## src/rtl/clk_div_gen.sv

```systemverilog
// Programmable clock divider: registered divided clock, end-of-period tick and
// completed-period counter. Divisor changes take effect only at period boundaries.
module clk_div_gen #(
   parameter int DIV_W       = 8,
   parameter int DEFAULT_DIV = 4
) (
   input  logic             clk,
   input  logic             rst_n,
   input  logic             en,
   input  logic [DIV_W-1:0] div_in,
   input  logic             div_load,
   output logic             div_ack,
   output logic             clk_out,
   output logic             tick,
   output logic             busy,
   output logic [15:0]      cycle_cnt,
   output logic [1:0]       dbg_state
);

   localparam logic [1:0] S_IDLE = 2'd0;
   localparam logic [1:0] S_RUN  = 2'd1;
   localparam logic [1:0] S_STOP = 2'd2;

   localparam logic [DIV_W-1:0] ONE_N   = DIV_W'(1);
   localparam logic [DIV_W-1:0] TWO_N   = DIV_W'(2);
   localparam logic [DIV_W:0]   ONE_H   = (DIV_W+1)'(1);
   localparam logic [DIV_W-1:0] DEF_N   = DIV_W'(DEFAULT_DIV);

   logic [1:0]       state_q, state_d;
   logic [DIV_W-1:0] cnt_q, cnt_d;
   logic [DIV_W-1:0] n_q, n_d;
   logic [DIV_W-1:0] pend_div_q, pend_div_d;
   logic             pend_q, pend_d;
   logic             clk_out_q, clk_out_d;
   logic             tick_q, tick_d;
   logic             ack_q, ack_d;
   logic [15:0]      cycle_cnt_q, cycle_cnt_d;
   logic [DIV_W-1:0] load_val;
   logic [DIV_W:0]   high_d;
   logic             wrap;
   logic             run_d;

   always_comb begin
      state_d    = state_q;
      cnt_d      = cnt_q;
      n_d        = n_q;
      pend_d     = pend_q;
      pend_div_d = pend_div_q;
      ack_d      = 1'b0;

      load_val = (div_in < TWO_N) ? TWO_N : div_in;
      wrap     = (state_q != S_IDLE) && (cnt_q == n_q - ONE_N);

      // A strobe in a boundary cycle wins over an older pending value.
      if ((state_q == S_IDLE) || wrap) begin
         if (div_load) begin
            n_d    = load_val;
            ack_d  = 1'b1;
            pend_d = 1'b0;
         end else if (pend_q) begin
            n_d    = pend_div_q;
            ack_d  = 1'b1;
            pend_d = 1'b0;
         end
      end else if (div_load) begin
         pend_d     = 1'b1;
         pend_div_d = load_val;
      end

      case (state_q)
         S_IDLE: begin
            cnt_d = '0;
            if (en) state_d = S_RUN;
         end
         S_RUN: begin
            cnt_d = wrap ? '0 : cnt_q + ONE_N;
            if (!en) state_d = wrap ? S_IDLE : S_STOP;
         end
         S_STOP: begin
            cnt_d = wrap ? '0 : cnt_q + ONE_N;
            if (en)        state_d = S_RUN;
            else if (wrap) state_d = S_IDLE;
         end
         default: begin
            state_d = S_IDLE;
            cnt_d   = '0;
         end
      endcase

      // Waveform flops are derived from the next count and next divisor.
      run_d       = (state_d != S_IDLE);
      high_d      = ({1'b0, n_d} + ONE_H) >> 1;
      clk_out_d   = run_d && ({1'b0, cnt_d} < high_d);
      tick_d      = run_d && (cnt_d == n_d - ONE_N);
      cycle_cnt_d = cycle_cnt_q + {15'd0, tick_q};
   end

   always_ff @(posedge clk) begin
      if (!rst_n) begin
         state_q     <= S_IDLE;
         cnt_q       <= '0;
         n_q         <= DEF_N;
         pend_q      <= 1'b0;
         pend_div_q  <= '0;
         clk_out_q   <= 1'b0;
         tick_q      <= 1'b0;
         ack_q       <= 1'b0;
         cycle_cnt_q <= '0;
      end else begin
         state_q     <= state_d;
         cnt_q       <= cnt_d;
         n_q         <= n_d;
         pend_q      <= pend_d;
         pend_div_q  <= pend_div_d;
         clk_out_q   <= clk_out_d;
         tick_q      <= tick_d;
         ack_q       <= ack_d;
         cycle_cnt_q <= cycle_cnt_d;
      end
   end

   assign clk_out   = clk_out_q;
   assign tick      = tick_q;
   assign div_ack   = ack_q;
   assign busy      = (state_q != S_IDLE);
   assign cycle_cnt = cycle_cnt_q;
   assign dbg_state = state_q;

endmodule

```

## config.mk

```make
export PLATFORM = ihp-sg13g2
export DESIGN_NAME = clk_div_gen
export DESIGN_NICKNAME = d
export VERILOG_FILES = /design/src/rtl/clk_div_gen.sv
export SDC_FILE = /design/constraint.sdc
export NUM_CORES = 1
export LEC_CHECK = 0
export BUFFER_PORTS_ARGS = -buffer_cell sg13g2_buf_2
export CORE_UTILIZATION = 59
export CTS_CLUSTER_SIZE = 8
export DETAILED_ROUTE_END_ITERATION = 6
export PLACE_DENSITY_LB_ADDON = 0.3
export SYNTH_ARGS = -nofsm -noshare
export SYNTH_HDL_FRONTEND = slang
export SYNTH_SLANG_ARGS = --single-unit
```

## constraint.sdc

```tcl
create_clock -name clk -period 2.9 [get_ports clk]
set_clock_uncertainty 0.2 [all_clocks]
set_input_delay 0 -clock clk [delete_from_list [all_inputs] [get_ports clk]]
set_output_delay 0 -clock clk [all_outputs]
set_load 0.03 [all_outputs]
```

Word-level counts from Yosys, hierarchy flattened
Index checks and enable logic that the tools add are counted.

Register bits after elaboration: 46.

Reduce and logical (&&, ||, !) cells: 11. Bitwise logic cells: 2. $add $sub $neg: 5. Equality and inequality tests: 4. Muxes and demuxes: 14. $lt $le $gt $ge: 2.

Operators by type and width (number): two-way mux 8 bit (6); adder 16 x 1 -> 16 bit (1); equality test 8 bit (2); subtractor 8 x 1 -> 8 bit (second input constant) (2); two-way mux 2 bit (5); adder 8 x 1 -> 9 bit (second input constant) (1); adder 8 x 1 -> 8 bit (second input constant) (1); < comparator 8 x 2 -> 1 bit (second input constant) (1); < comparator 8 bit (1); one-hot mux 2 bit (3 select lines) (1); AND reduction 2 bit (2); nonzero test 2 bit (2); OR reduction 2 bit (2); logical AND 1 bit (3); equality test 2 x 1 -> 1 bit (second input constant) (1); equality test 2 bit (second input constant) (1); zero test 2 bit (1); two-way mux 1 bit (2); inverter 1 bit (2); logical OR 1 bit (1).

Longest topological paths before layout
Gate-level depths: netlist of run 1.

Word-level depth: 8. Depth in mapped cells: 16. Depth with buffers taken out: 12.

Worst setup path after synthesis of run 1
No wires, ideal clock.

Kind: reg-to-reg. Start point: reg n_q[1]. End point: reg clk_out_q (netlist: clk_out). Library setup time: 0.138 ns. Path slack: 0.302 ns. Stages on the path, launching flop included: 17. Data arrival time: 2.260 ns. Buffers on the path: 5. Path through: dfrbpq_1 -> buf_16 -> or4_1 -> nor3_1 -> mux2_1 -> buf_8 -> nor4_2 -> buf_4 -> mux2_1 -> nor4_1 -> buf_8 -> nand3b_1 -> buf_4 -> mux2_2 -> or2_1 -> nand3_1 -> a221oi_1.

Cells in the longest elaborated chain, start to end: 8. Elaborated cells between the ends (all ways): 18.

RTL lines: start: declaration (RTL line 31) `logic [DIV_W-1:0] n_q, n_d;`; start signal: assignment (RTL line 112) `n_q <= n_d;`; subtractor 8 x 1 -> 8 bit (RTL line 52) `wrap = (state_q != S_IDLE) && (cnt_q == n_q - ONE_N);`; equality test 8 bit (RTL line 52); logical AND 1 bit (RTL line 52); logical OR 1 bit (tied with other cells) (RTL line 55) `if ((state_q == S_IDLE) || wrap) begin`; two-way mux 8 bit (tied with other cells) (RTL line 55); adder 8 x 1 -> 9 bit / one-hot mux 2 bit (3 select lines) (equally long branches) (RTL line 92, 70); < comparator 8 bit / nonzero test 2 bit (equally long branches) (RTL line 93, 91); logical AND 1 bit * (RTL line 93) `clk_out_d = run_d && ({1'b0, cnt_d} < high_d);`; end signal: assignment (RTL line 115) `clk_out_q <= clk_out_d;`; end: declaration (RTL line 34) `logic clk_out_q, clk_out_d;`.

Every way passes the cells marked *; elsewhere a longest branch is shown, timed or not. A chain may end at the register's enable or synchronous reset.

Worst setup path after layout of run 1
Ends and elaborated chain as after synthesis.

==> results of run 1 <==
stage by stage:
stage,power (mW),std cells
4_1_cts,1.396,535
6_report,1.393,538
5_1_grt,1.451,538
3_5_place_dp,1.134,511
3_3_place_gp,1.127,511
2_1_floorplan,1.096,485
what timing repair did:
action,4_1_cts,5_1_grt
setup buffers,0,3
hold endpoints to repair,20,0
resized for setup,0,1
setup endpoints to repair,0,2
hold buffers,13,0
routing by layer:
metal	share of wire (%)	track usage, %	vias to the layer above
Metal1	-	-	1687
Metal2	51	22.92	1478
Metal3	41	13.12	158
Metal4	7.5	0.4132	10
Metal5	0.52	0	-
registers in the layout (all words and copies together) (netlist names):
register	cells
tick	1
pend_q	1
n_q	8
div_ack	1
cnt_q	8
cycle_cnt	16
pend_div_q	8
dbg_state	2
clk_out	1
worst max path at each step:
stage          endpoint  slack (ps)  cells past startpoint
3_5_place_dp    clk_out         180                     11
3_3_place_gp    clk_out         270                     11
2_1_floorplan   clk_out         300                     16
5_1_grt         clk_out          30                     12
4_1_cts         clk_out         160                     11
6_report        clk_out         160                     12
worst reg2reg max path, stage by stage, from the launching register on:
cell and delay (ps):
dfrbpq_1 240, or4_1 250, nor3_1 120, mux2_1 270
nor4_2 260, mux2_1 210, nor4_1 280, buf_2 210
and3_1 150, nor2_1 70, a22oi_1 110, o21ai_1 90
a221oi_1 150
where the power goes:
| group | internal (mW) | switching (mW) | total (mW) |
|---|---|---|---|
| registers | 0.878 | 0.0146 | 0.893 |
| clock network | 0.116 | 0.136 | 0.253 |
| logic | 0.103 | 0.145 | 0.248 |
| total | 1.10 | 0.296 | 1.39 |
cell families (layout without fill, tap and decap cells):
group | count (synthesis) | in the layout | synth area share [%]
AO/OA/AOI/OAI | 77 | 77 | 12.71
XOR/XNOR | 37 | 37 | 8.458
AND/OR/NAND/NOR | 205 | 205 | 28.80
multiplexers | 25 | 25 | 7.229
buffers and inverters | 49 | 102 | 7.200
flip-flops | 46 | 46 | 35.49
other | 1 | 46 | 0.1143
placed cells by master, fill, tap and decap left out, types with 10 or more instances in the layout:
cell type      count
nor3_1            20
inv_1             17
dfrbpq_1          46
a22oi_1           10
dlygate4sd3_1     13
buf_2             34
buf_1             28
a21o_1            10
xnor2_1           26
o21ai_1           26
nand2b_1          16
mux2_1            22
a21oi_1           21
nand2_1           33
xor2_1            11
and2_1            20
tiehi             46
nand3_1           13
nor2_1            62
cell type report:
class,count,area (um^2),share of cell area (%)
Clock buffer,9,130.6,1.821
Multi-Input combinational cell,344,3632,50.63
Clock inverter,2,10.89,0.1517
Inverter,16,88.91,1.239
Timing Repair Buffer,75,723.9,10.09
Tie cell,46,333.8,4.654
Sequential cell,46,2253,31.41
==> flow_summary.json, run 1 <==
{
  "synthTopCellsByArea": "dfrbpq_1, nor2_1, mux2_1",
  "drt_iter0_drc": 202,
  "yosys.area.top_type": "dfrbpq_1",
  "die_h_um": 138.7,
  "synth_area_um2": 6350,
  "syn_to_final_growth_pct": 12.97,
  "required_ps": 2790,
  "hp-start": "en",
  "place_ws_ps": 178.3,
  "postLayoutCellArea_um2": 7174,
  "wl_metal2_mm": 6.182,
  "maxSlewHeadroom_pct": 81.45,
  "worst_slack_ps": 156.0,
  "h-tree-depth": 3,
  "numCtsBuffers": 9,
  "fillCellCount": 541,
  "ys.flop_type": "dfrbpq_1",
  "clock_path_buffers": 2,
  "timing.setup.critical_path_class": "reg -> reg",
  "synth_cell_types": 37,
  "die_area_um2": 19250,
  "cts_root_buffer": "buf_4",
  "cts_sinks": 46,
  "clk_pin_slew_ps": 50,
  "crit_chain": "or4_1 > nor3_1 > mux2_1 > nor4_2 > mux2_1 > nor4_1 > buf_2 > and3_1 > nor2_1 > a22oi_1 > o21ai_1 > a221oi_1",
  "tightest_slew_ps": 465.1,
  "synth_common_cells": "nor2_1, dfrbpq_1, nand2_1, o21ai_1, xnor2_1",
  "cp-end-kind": "flip-flop",
  "finalCritPeriodShare_pct": 94.62,
  "grt_max_degree": 9,
  "coreArea_um2": 10530,
  "io_buffer_count": 33,
  "status": "finished, final reports clean",
  "rsz0062_at_grt": "no",
  "wl_per_cell_um": 22.68,
  "seq_area_frac_synth_pct": 35.49,
  "yosysWarnings": 1,
  "avgSynthCellArea_um2": 14.43,
  "hold_ws_ps": 58.44,
  "crit_family": "simple AND/OR/NAND/NOR gates",
  "worstReg2RegEnd": "clk_out",
  "powerDensity_nw_per_um2": 194.2,
  "grt-ovfl-total": 0,
  "dr_wl_metal4_um": 920,
  "antenna_found_initial": 0,
  "worst_path_max_delay_cell": "nor4_1",
  "reg2reg_depth": 12,
  "worstPathBufferInverterCount": 1,
  "nets": 550,
  "die_x_um": 138.7,
  "synthCells": 440,
  "insertion_delay_ps": 230,
  "fanout_violations": 0,
  "fin_util_pct": 68.11,
  "tritoncts": "done",
  "startpoint_type": "flip-flop",
  "worstPathArrival_ps": 2640,
  "worst-path-max-fanout": 8,
  "cp_slowest_stage_delay_ps": 280,
  "crit-reg2reg-launch": "n_q[1]",
  "critPathLaunch": "n_q[1]",
  "gp_congestion": 0.4626,
  "initial_core_util_pct": 60.29,
  "clock.fmax_mhz": 364.4,
  "drt_wl_total_mm": 12.20,
  "final_hold_viol_count": 0,
  "ant_nets": 0,
  "holdPathEnd": "dbg_state[1]",
  "std_cell_rows": 27,
  "leakage_nw": 241.3,
  "cpMostUsedCell": "mux2_1",
  "drv_slew": 0,
  "place_area_um2": 6797,
  "hold_depth": 3,
  "yosysMostFrequentCell": "nor2_1",
  "min_path_type": "in -> reg",
  "grt_pass1_vias": 3251,
  "diodes": 0,
  "synth_top_area_share_pct": 35.49,
  "grt_pass1_wl_mm": 19.56,
  "viasPerCell": 6.195,
  "vias": 3333,
  "track_usage_pct": 8.786,
  "drive_gt1_share_pct": 10.22,
  "drc": 0,
  "taps": 0,
  "dr.pass1.iters": 5,
  "ir_worst_vdd_mv": 3.398,
  "finalSetupViolations": 0,
  "maxCapViolations": 0,
  "io_pins": 34,
  "route.metal3.wl_mm": 5.035,
  "setup_tns_ps": 0,
  "min_period_ps": 2744,
  "hpwl_mm": 9.739,
  "r2r_slack_ps": 160,
  "ys_ff_latch": 46
}
No activity file was read; power rests on OpenSTA's default activity.
==> run 2, diff against run 1 <==
--- a/config.mk
+++ b/config.mk
@@ -6,9 +6,11 @@
 export NUM_CORES = 1
 export LEC_CHECK = 0
 export BUFFER_PORTS_ARGS = -buffer_cell sg13g2_buf_2
+export CAP_MARGIN = 10
 export CORE_UTILIZATION = 59
 export CTS_CLUSTER_SIZE = 8
 export DETAILED_ROUTE_END_ITERATION = 6
+export GPL_TIMING_DRIVEN = 0
 export PLACE_DENSITY_LB_ADDON = 0.3
 export SYNTH_ARGS = -nofsm -noshare
 export SYNTH_HDL_FRONTEND = slang
==> constraint.sdc (replaced) <==
create_clock -name clk -period 2.9 [get_ports clk]
set_clock_uncertainty 0.2 [all_clocks]
set_input_delay 0.58 -clock clk [delete_from_list [all_inputs] [get_ports clk]]
set_output_delay 0.58 -clock clk [all_outputs]
set_load 0.03 [all_outputs]
==> run 2 against run 1 <==
Sequential share of layout area shrank 0.70 points. Maximum frequency shrank 1.7%. Final cell count grew 3.3%. Design area grew 2.5%. Hold slack gained 62 ps. First-iteration DRC count grew 43%. Global-route usage grew 0.40 points. Die area is the same. Worst setup slack lost 48 ps. Critical path depth grew 4. Sequential cell count is the same. Critical endpoint unchanged. Largest power group unchanged. Highest routed layer unchanged.
==> flow_summary.json, run 2 (synthesis results as in run 1) <==
{
  "worst-path-max-fanout": 8,
  "hpwl_mm": 10.32,
  "grt-ovfl-total": 0,
  "postCtsHoldBufs": 0,
  "grt_use_metal3_pct": 13.05,
  "drc": 0,
  "drt_wl_total_mm": 12.98,
  "grt_most_used_layer": "Metal2",
  "place_inst": 531,
  "p_comb_share_pct": 19.7,
  "die_x_um": 138.7,
  "seq_power_share_pct": 61.9,
  "std_cell_rows": 27,
  "ant_nets": 0,
  "metal4_usage_pct": 0.4375,
  "drt_iter0_drc": 289,
  "insertion_delay_ps": 240,
  "vias": 3377,
  "io_buffer_count": 31,
  "leakage_nw": 229.0,
  "h-tree-depth": 3,
  "final_common_cell": "nor2_1",
  "multiInputGateArea_um2": 3651,
  "diodes": 0,
  "cts_sinks": 46,
  "clock.fmax_mhz": 358.1,
  "grt_pass1_wl_mm": 20.46,
  "final_hold_viol_count": 0,
  "hold_ws_ps": 120.5,
  "place_ws_ps": -303.4,
  "largest_reg_flops": 16,
  "fanout_violations": 0,
  "cts_root_buffer": "buf_4",
  "holdPathEnd": "pend_div_q[1]",
  "p_clk_share_pct": 18.4,
  "wl_per_cell_um": 23.34,
  "tightest_slew_ps": 348.8,
  "numCtsBuffers": 9,
  "p_sw_share_pct": 22.17,
  "cp-end-kind": "flip-flop",
  "clk_pin_slew_ps": 60,
  "min_period_ps": 2792,
  "io_pins": 34,
  "drive_gt1_share_pct": 12.95,
  "grt_max_degree": 9,
  "die_area_um2": 19250,
  "finalCritPeriodShare_pct": 96.29,
  "coreArea_um2": 10530,
  "worstPathArrival_ps": 2700,
  "maxSlewHeadroom_pct": 86.09,
  "postLayoutCellArea_um2": 7356,
  "r2r_slack_ps": 120,
  "use_metal2_pct": 24.84,
  "fillCellCount": 544,
  "nets": 568,
  "worst_slack_ps": 107.6,
  "fin_util_pct": 69.84,
  "power.internal_mw": 1.116,
  "hold_depth": 2,
  "crit-reg2reg-launch": "n_q[3]",
  "gp_congestion": 0.4951,
  "reg2reg_depth": 16,
  "final_cell_mix": "nor2_1, buf_1, tiehi",
  "min_path_type": "reg -> reg",
  "status": "finished, final reports clean",
  "ff_latch_area_um2": 2259,
  "clock_path_buffers": 2,
  "fin_cells": 556,
  "required_ps": 2800,
  "tritoncts": "done",
  "die_h_um": 138.7,
  "drv_slew": 0,
  "taps": 0,
  "syn_to_final_growth_pct": 15.83,
  "maxCapViolations": 0,
  "worstReg2RegEnd": "clk_out",
  "powerDensity_nw_per_um2": 195.0,
  "antenna_found_initial": 0,
  "p_switching_mw": 0.3179,
  "finalSetupViolations": 0,
  "place_area_um2": 7067,
  "viasPerCell": 6.074,
  "hp-start": "pend_div_q[1]",
  "track_usage_pct": 9.184,
  "dr.pass1.iters": 4,
  "grt_pass1_vias": 3238,
  "timing.setup.critical_path_class": "in -> reg",
  "ir_worst_vdd_mv": 2.604,
  "startpoint_type": "primary input",
  "initial_core_util_pct": 60.29
}
## run 2: power by group through the flow
stage	combinational (mW)	sequential, mW	clock [mW]
final	0.283	0.888	0.263
after global routing	0.308	0.888	0.292
after CTS	0.270	0.885	0.271
after detailed placement	0.267	0.897	0
after global placement	0.250	0.896	0
after floorplan	0.198	0.898	0
## run 2: cell type report
class,instances,share of cell area (%)
flip-flops and latches,46,30.71
plain buffers,30,3.947
clock inverters,2,0.1480
multi-input cells,344,49.63
clock buffers,9,1.776
repair buffers,63,8.041
tie cells,46,4.539
inverters,16,1.209
## run 2: what timing repair did
item,4_1_cts,5_1_grt
resized for setup,5,8
setup buffers,1,16
endpoints found under the hold margin,0,0
pin swaps,2,9
setup endpoints to repair,2,1
## run 2: how the worst max path moves through the flow
stage,start,to,depth (start not counted)
6_report,div_load,clk_out,16
5_1_grt,n_q[3],clk_out,16
4_1_cts,n_q[1],clk_out,18
3_5_place_dp,n_q[1],clk_out,18
3_3_place_gp,div_load,clk_out,14
2_1_floorplan,n_q[1],clk_out,16
## run 2: critical path: stages
cell	delay, ps
buf_1	80
buf_1	160
inv_1	90
buf_1	180
nor2_1	110
a221oi_1	240
nand2_1	110
mux2_1	160
a221oi_1	150
buf_4	170
nand3b_1	90
buf_4	100
mux2_2	160
nand3b_1	80
nand3_1	90
a221oi_1	140
## run 2: layer usage
metal	vias up	share of wire (%)	routed length [um]
Metal5	-	0.092	12
Metal4	2	6.8	878
Metal3	170	40	5198
Metal2	1483	53	6888
Metal1	1722	-	-
## run 2: per-stage QoR
step	setup TNS, ps	power, mW
finish	0	1.434
global route	-29.85	1.489
CTS	0	1.427
detailed placement	-439.8	1.164
global placement	0	1.146
floorplan	0	1.096
==> run 3, diff against run 2 <==
--- a/config.mk
+++ b/config.mk
@@ -12,6 +12,7 @@
 export DETAILED_ROUTE_END_ITERATION = 6
 export GPL_TIMING_DRIVEN = 0
 export PLACE_DENSITY_LB_ADDON = 0.3
+export RECOVER_POWER = 25
 export SYNTH_ARGS = -nofsm -noshare
 export SYNTH_HDL_FRONTEND = slang
 export SYNTH_SLANG_ARGS = --single-unit
==> run 3 against run 2 <==
Power down 0.14%. Sequential share of layout area up 0.076 points. Global-route usage unchanged.
==> flow_summary.json, run 3 (synthesis results as in run 1) <==
{
  "grt-ovfl-total": 0,
  "min_path_type": "reg -> reg",
  "seq_power_share_pct": 62.0,
  "nets": 568,
  "h-tree-depth": 3,
  "cts_sinks": 46,
  "fillCellCount": 551,
  "dr.pass1.iters": 4,
  "track_usage_pct": 9.184,
  "fin_util_pct": 69.66,
  "gp_congestion": 0.4951,
  "drt_wl_total_mm": 12.95,
  "die_h_um": 138.7,
  "postCtsHoldBufs": 0,
  "coreArea_um2": 10530,
  "p_sw_share_pct": 22.11,
  "wl_per_cell_um": 23.28,
  "tritoncts": "done",
  "r2r_slack_ps": 100,
  "viasPerCell": 6.067,
  "drc": 0,
  "syn_to_final_growth_pct": 15.54,
  "drt_iter0_drc": 313,
  "startpoint_type": "primary input",
  "numCtsBuffers": 9,
  "maxSlewHeadroom_pct": 85.95,
  "insertion_delay_ps": 230,
  "grt_pass1_vias": 3238,
  "io_buffer_count": 31,
  "vias": 3373,
  "hold_ws_ps": 122.0,
  "timing.setup.critical_path_class": "in -> reg",
  "powerDensity_nw_per_um2": 195.2,
  "clock.fmax_mhz": 356.4,
  "finalCritPeriodShare_pct": 96.75,
  "hpwl_mm": 10.32,
  "cp-end-kind": "flip-flop",
  "maxCapViolations": 0,
  "std_cell_rows": 27,
  "final_cell_mix": "nor2_1, buf_1, tiehi",
  "leakage_nw": 228.1,
  "p_switching_mw": 0.3166,
  "ant_nets": 0,
  "final_hold_viol_count": 0,
  "drive_gt1_share_pct": 11.15,
  "p_clk_share_pct": 18.3,
  "diodes": 0,
  "largest_reg_flops": 16,
  "ir_worst_vdd_mv": 2.583,
  "die_x_um": 138.7,
  "die_area_um2": 19250,
  "tightest_slew_ps": 352.3,
  "status": "finished, final reports clean",
  "cts_root_buffer": "buf_4",
  "min_period_ps": 2806,
  "power.internal_mw": 1.115,
  "worstPathArrival_ps": 2700,
  "clock_path_buffers": 2,
  "fanout_violations": 0,
  "antenna_found_initial": 0,
  "worst-path-max-fanout": 8,
  "p_comb_share_pct": 19.7,
  "grt_max_degree": 9,
  "grt_pass1_wl_mm": 20.46,
  "final_common_cell": "nor2_1",
  "finalSetupViolations": 0,
  "io_pins": 34,
  "taps": 0,
  "clk_pin_slew_ps": 60,
  "required_ps": 2800,
  "initial_core_util_pct": 60.29,
  "drv_slew": 0
}
## run 3: final timing paths
| kind | start | cells past startpoint | endpoint |
|---|---|---|---|
| max reg2reg | n_q[3] | 16 | clk_out |
| max | div_load | 16 | clk_out |
| min | pend_div_q[1] | 2 | pend_div_q[1] |
| min reg2reg | pend_div_q[1] | 2 | pend_div_q[1] |
## run 3: routing by layer
metal	up-vias	track usage, %	routed length (um)
Metal1	1723	-	-
Metal2	1479	24.84	6778
Metal4	4	0.4375	955
Metal3	167	13.05	5195
Metal5	-	0	15
## run 3: critical path: stages
cell	delay (ps)
buf_1	80
buf_1	160
inv_1	90
buf_1	190
nor2_1	120
a221oi_1	230
nand2_1	110
mux2_1	160
a221oi_1	150
buf_4	170
nand3b_1	90
buf_4	100
mux2_2	160
nand3b_1	80
nand3_1	90
a221oi_1	140
## run 3: power by group through the flow
| stage | combinational, mW | clock [mW] | sequential [mW] |
|---|---|---|---|
| floorplan | 0.198 | 0 | 0.898 |
| global placement | 0.250 | 0 | 0.896 |
| detailed placement | 0.267 | 0 | 0.897 |
| CTS | 0.270 | 0.271 | 0.885 |
| global route | 0.307 | 0.292 | 0.888 |
| finish | 0.282 | 0.262 | 0.888 |
## run 3: per-stage QoR
stage	cells	instance area [um^2]	setup slack (ps)	total power [mW]	TNS, ps
2_1_floorplan	485	6677	301.9	1.096	0
3_5_place_dp	531	7067	-303.4	1.164	-439.8
6_report	556	7337	94.19	1.432	0
4_1_cts	543	7243	22.72	1.427	0
5_1_grt	556	7337	-29.85	1.488	-29.85
3_3_place_gp	516	6958	47.49	1.146	0
## run 3: final cells by class
type / instances / area (um^2) / share of cell area (%)
Buffer: 30 / 290.3 / 3.956
Clock buffer: 9 / 130.6 / 1.780
Clock inverter: 2 / 10.89 / 0.1484
Inverter: 16 / 88.91 / 1.212
Multi-Input combinational cell: 344 / 3651 / 49.75
Sequential cell: 46 / 2259 / 30.79
Tie cell: 46 / 333.8 / 4.550
Timing Repair Buffer: 63 / 573.4 / 7.814
## run 3: timing repair
item                                    CTS  global route
endpoints found under the setup margin    2             1
pin swaps                                 2             9
resized for setup                         5             8
setup buffers                             1            16
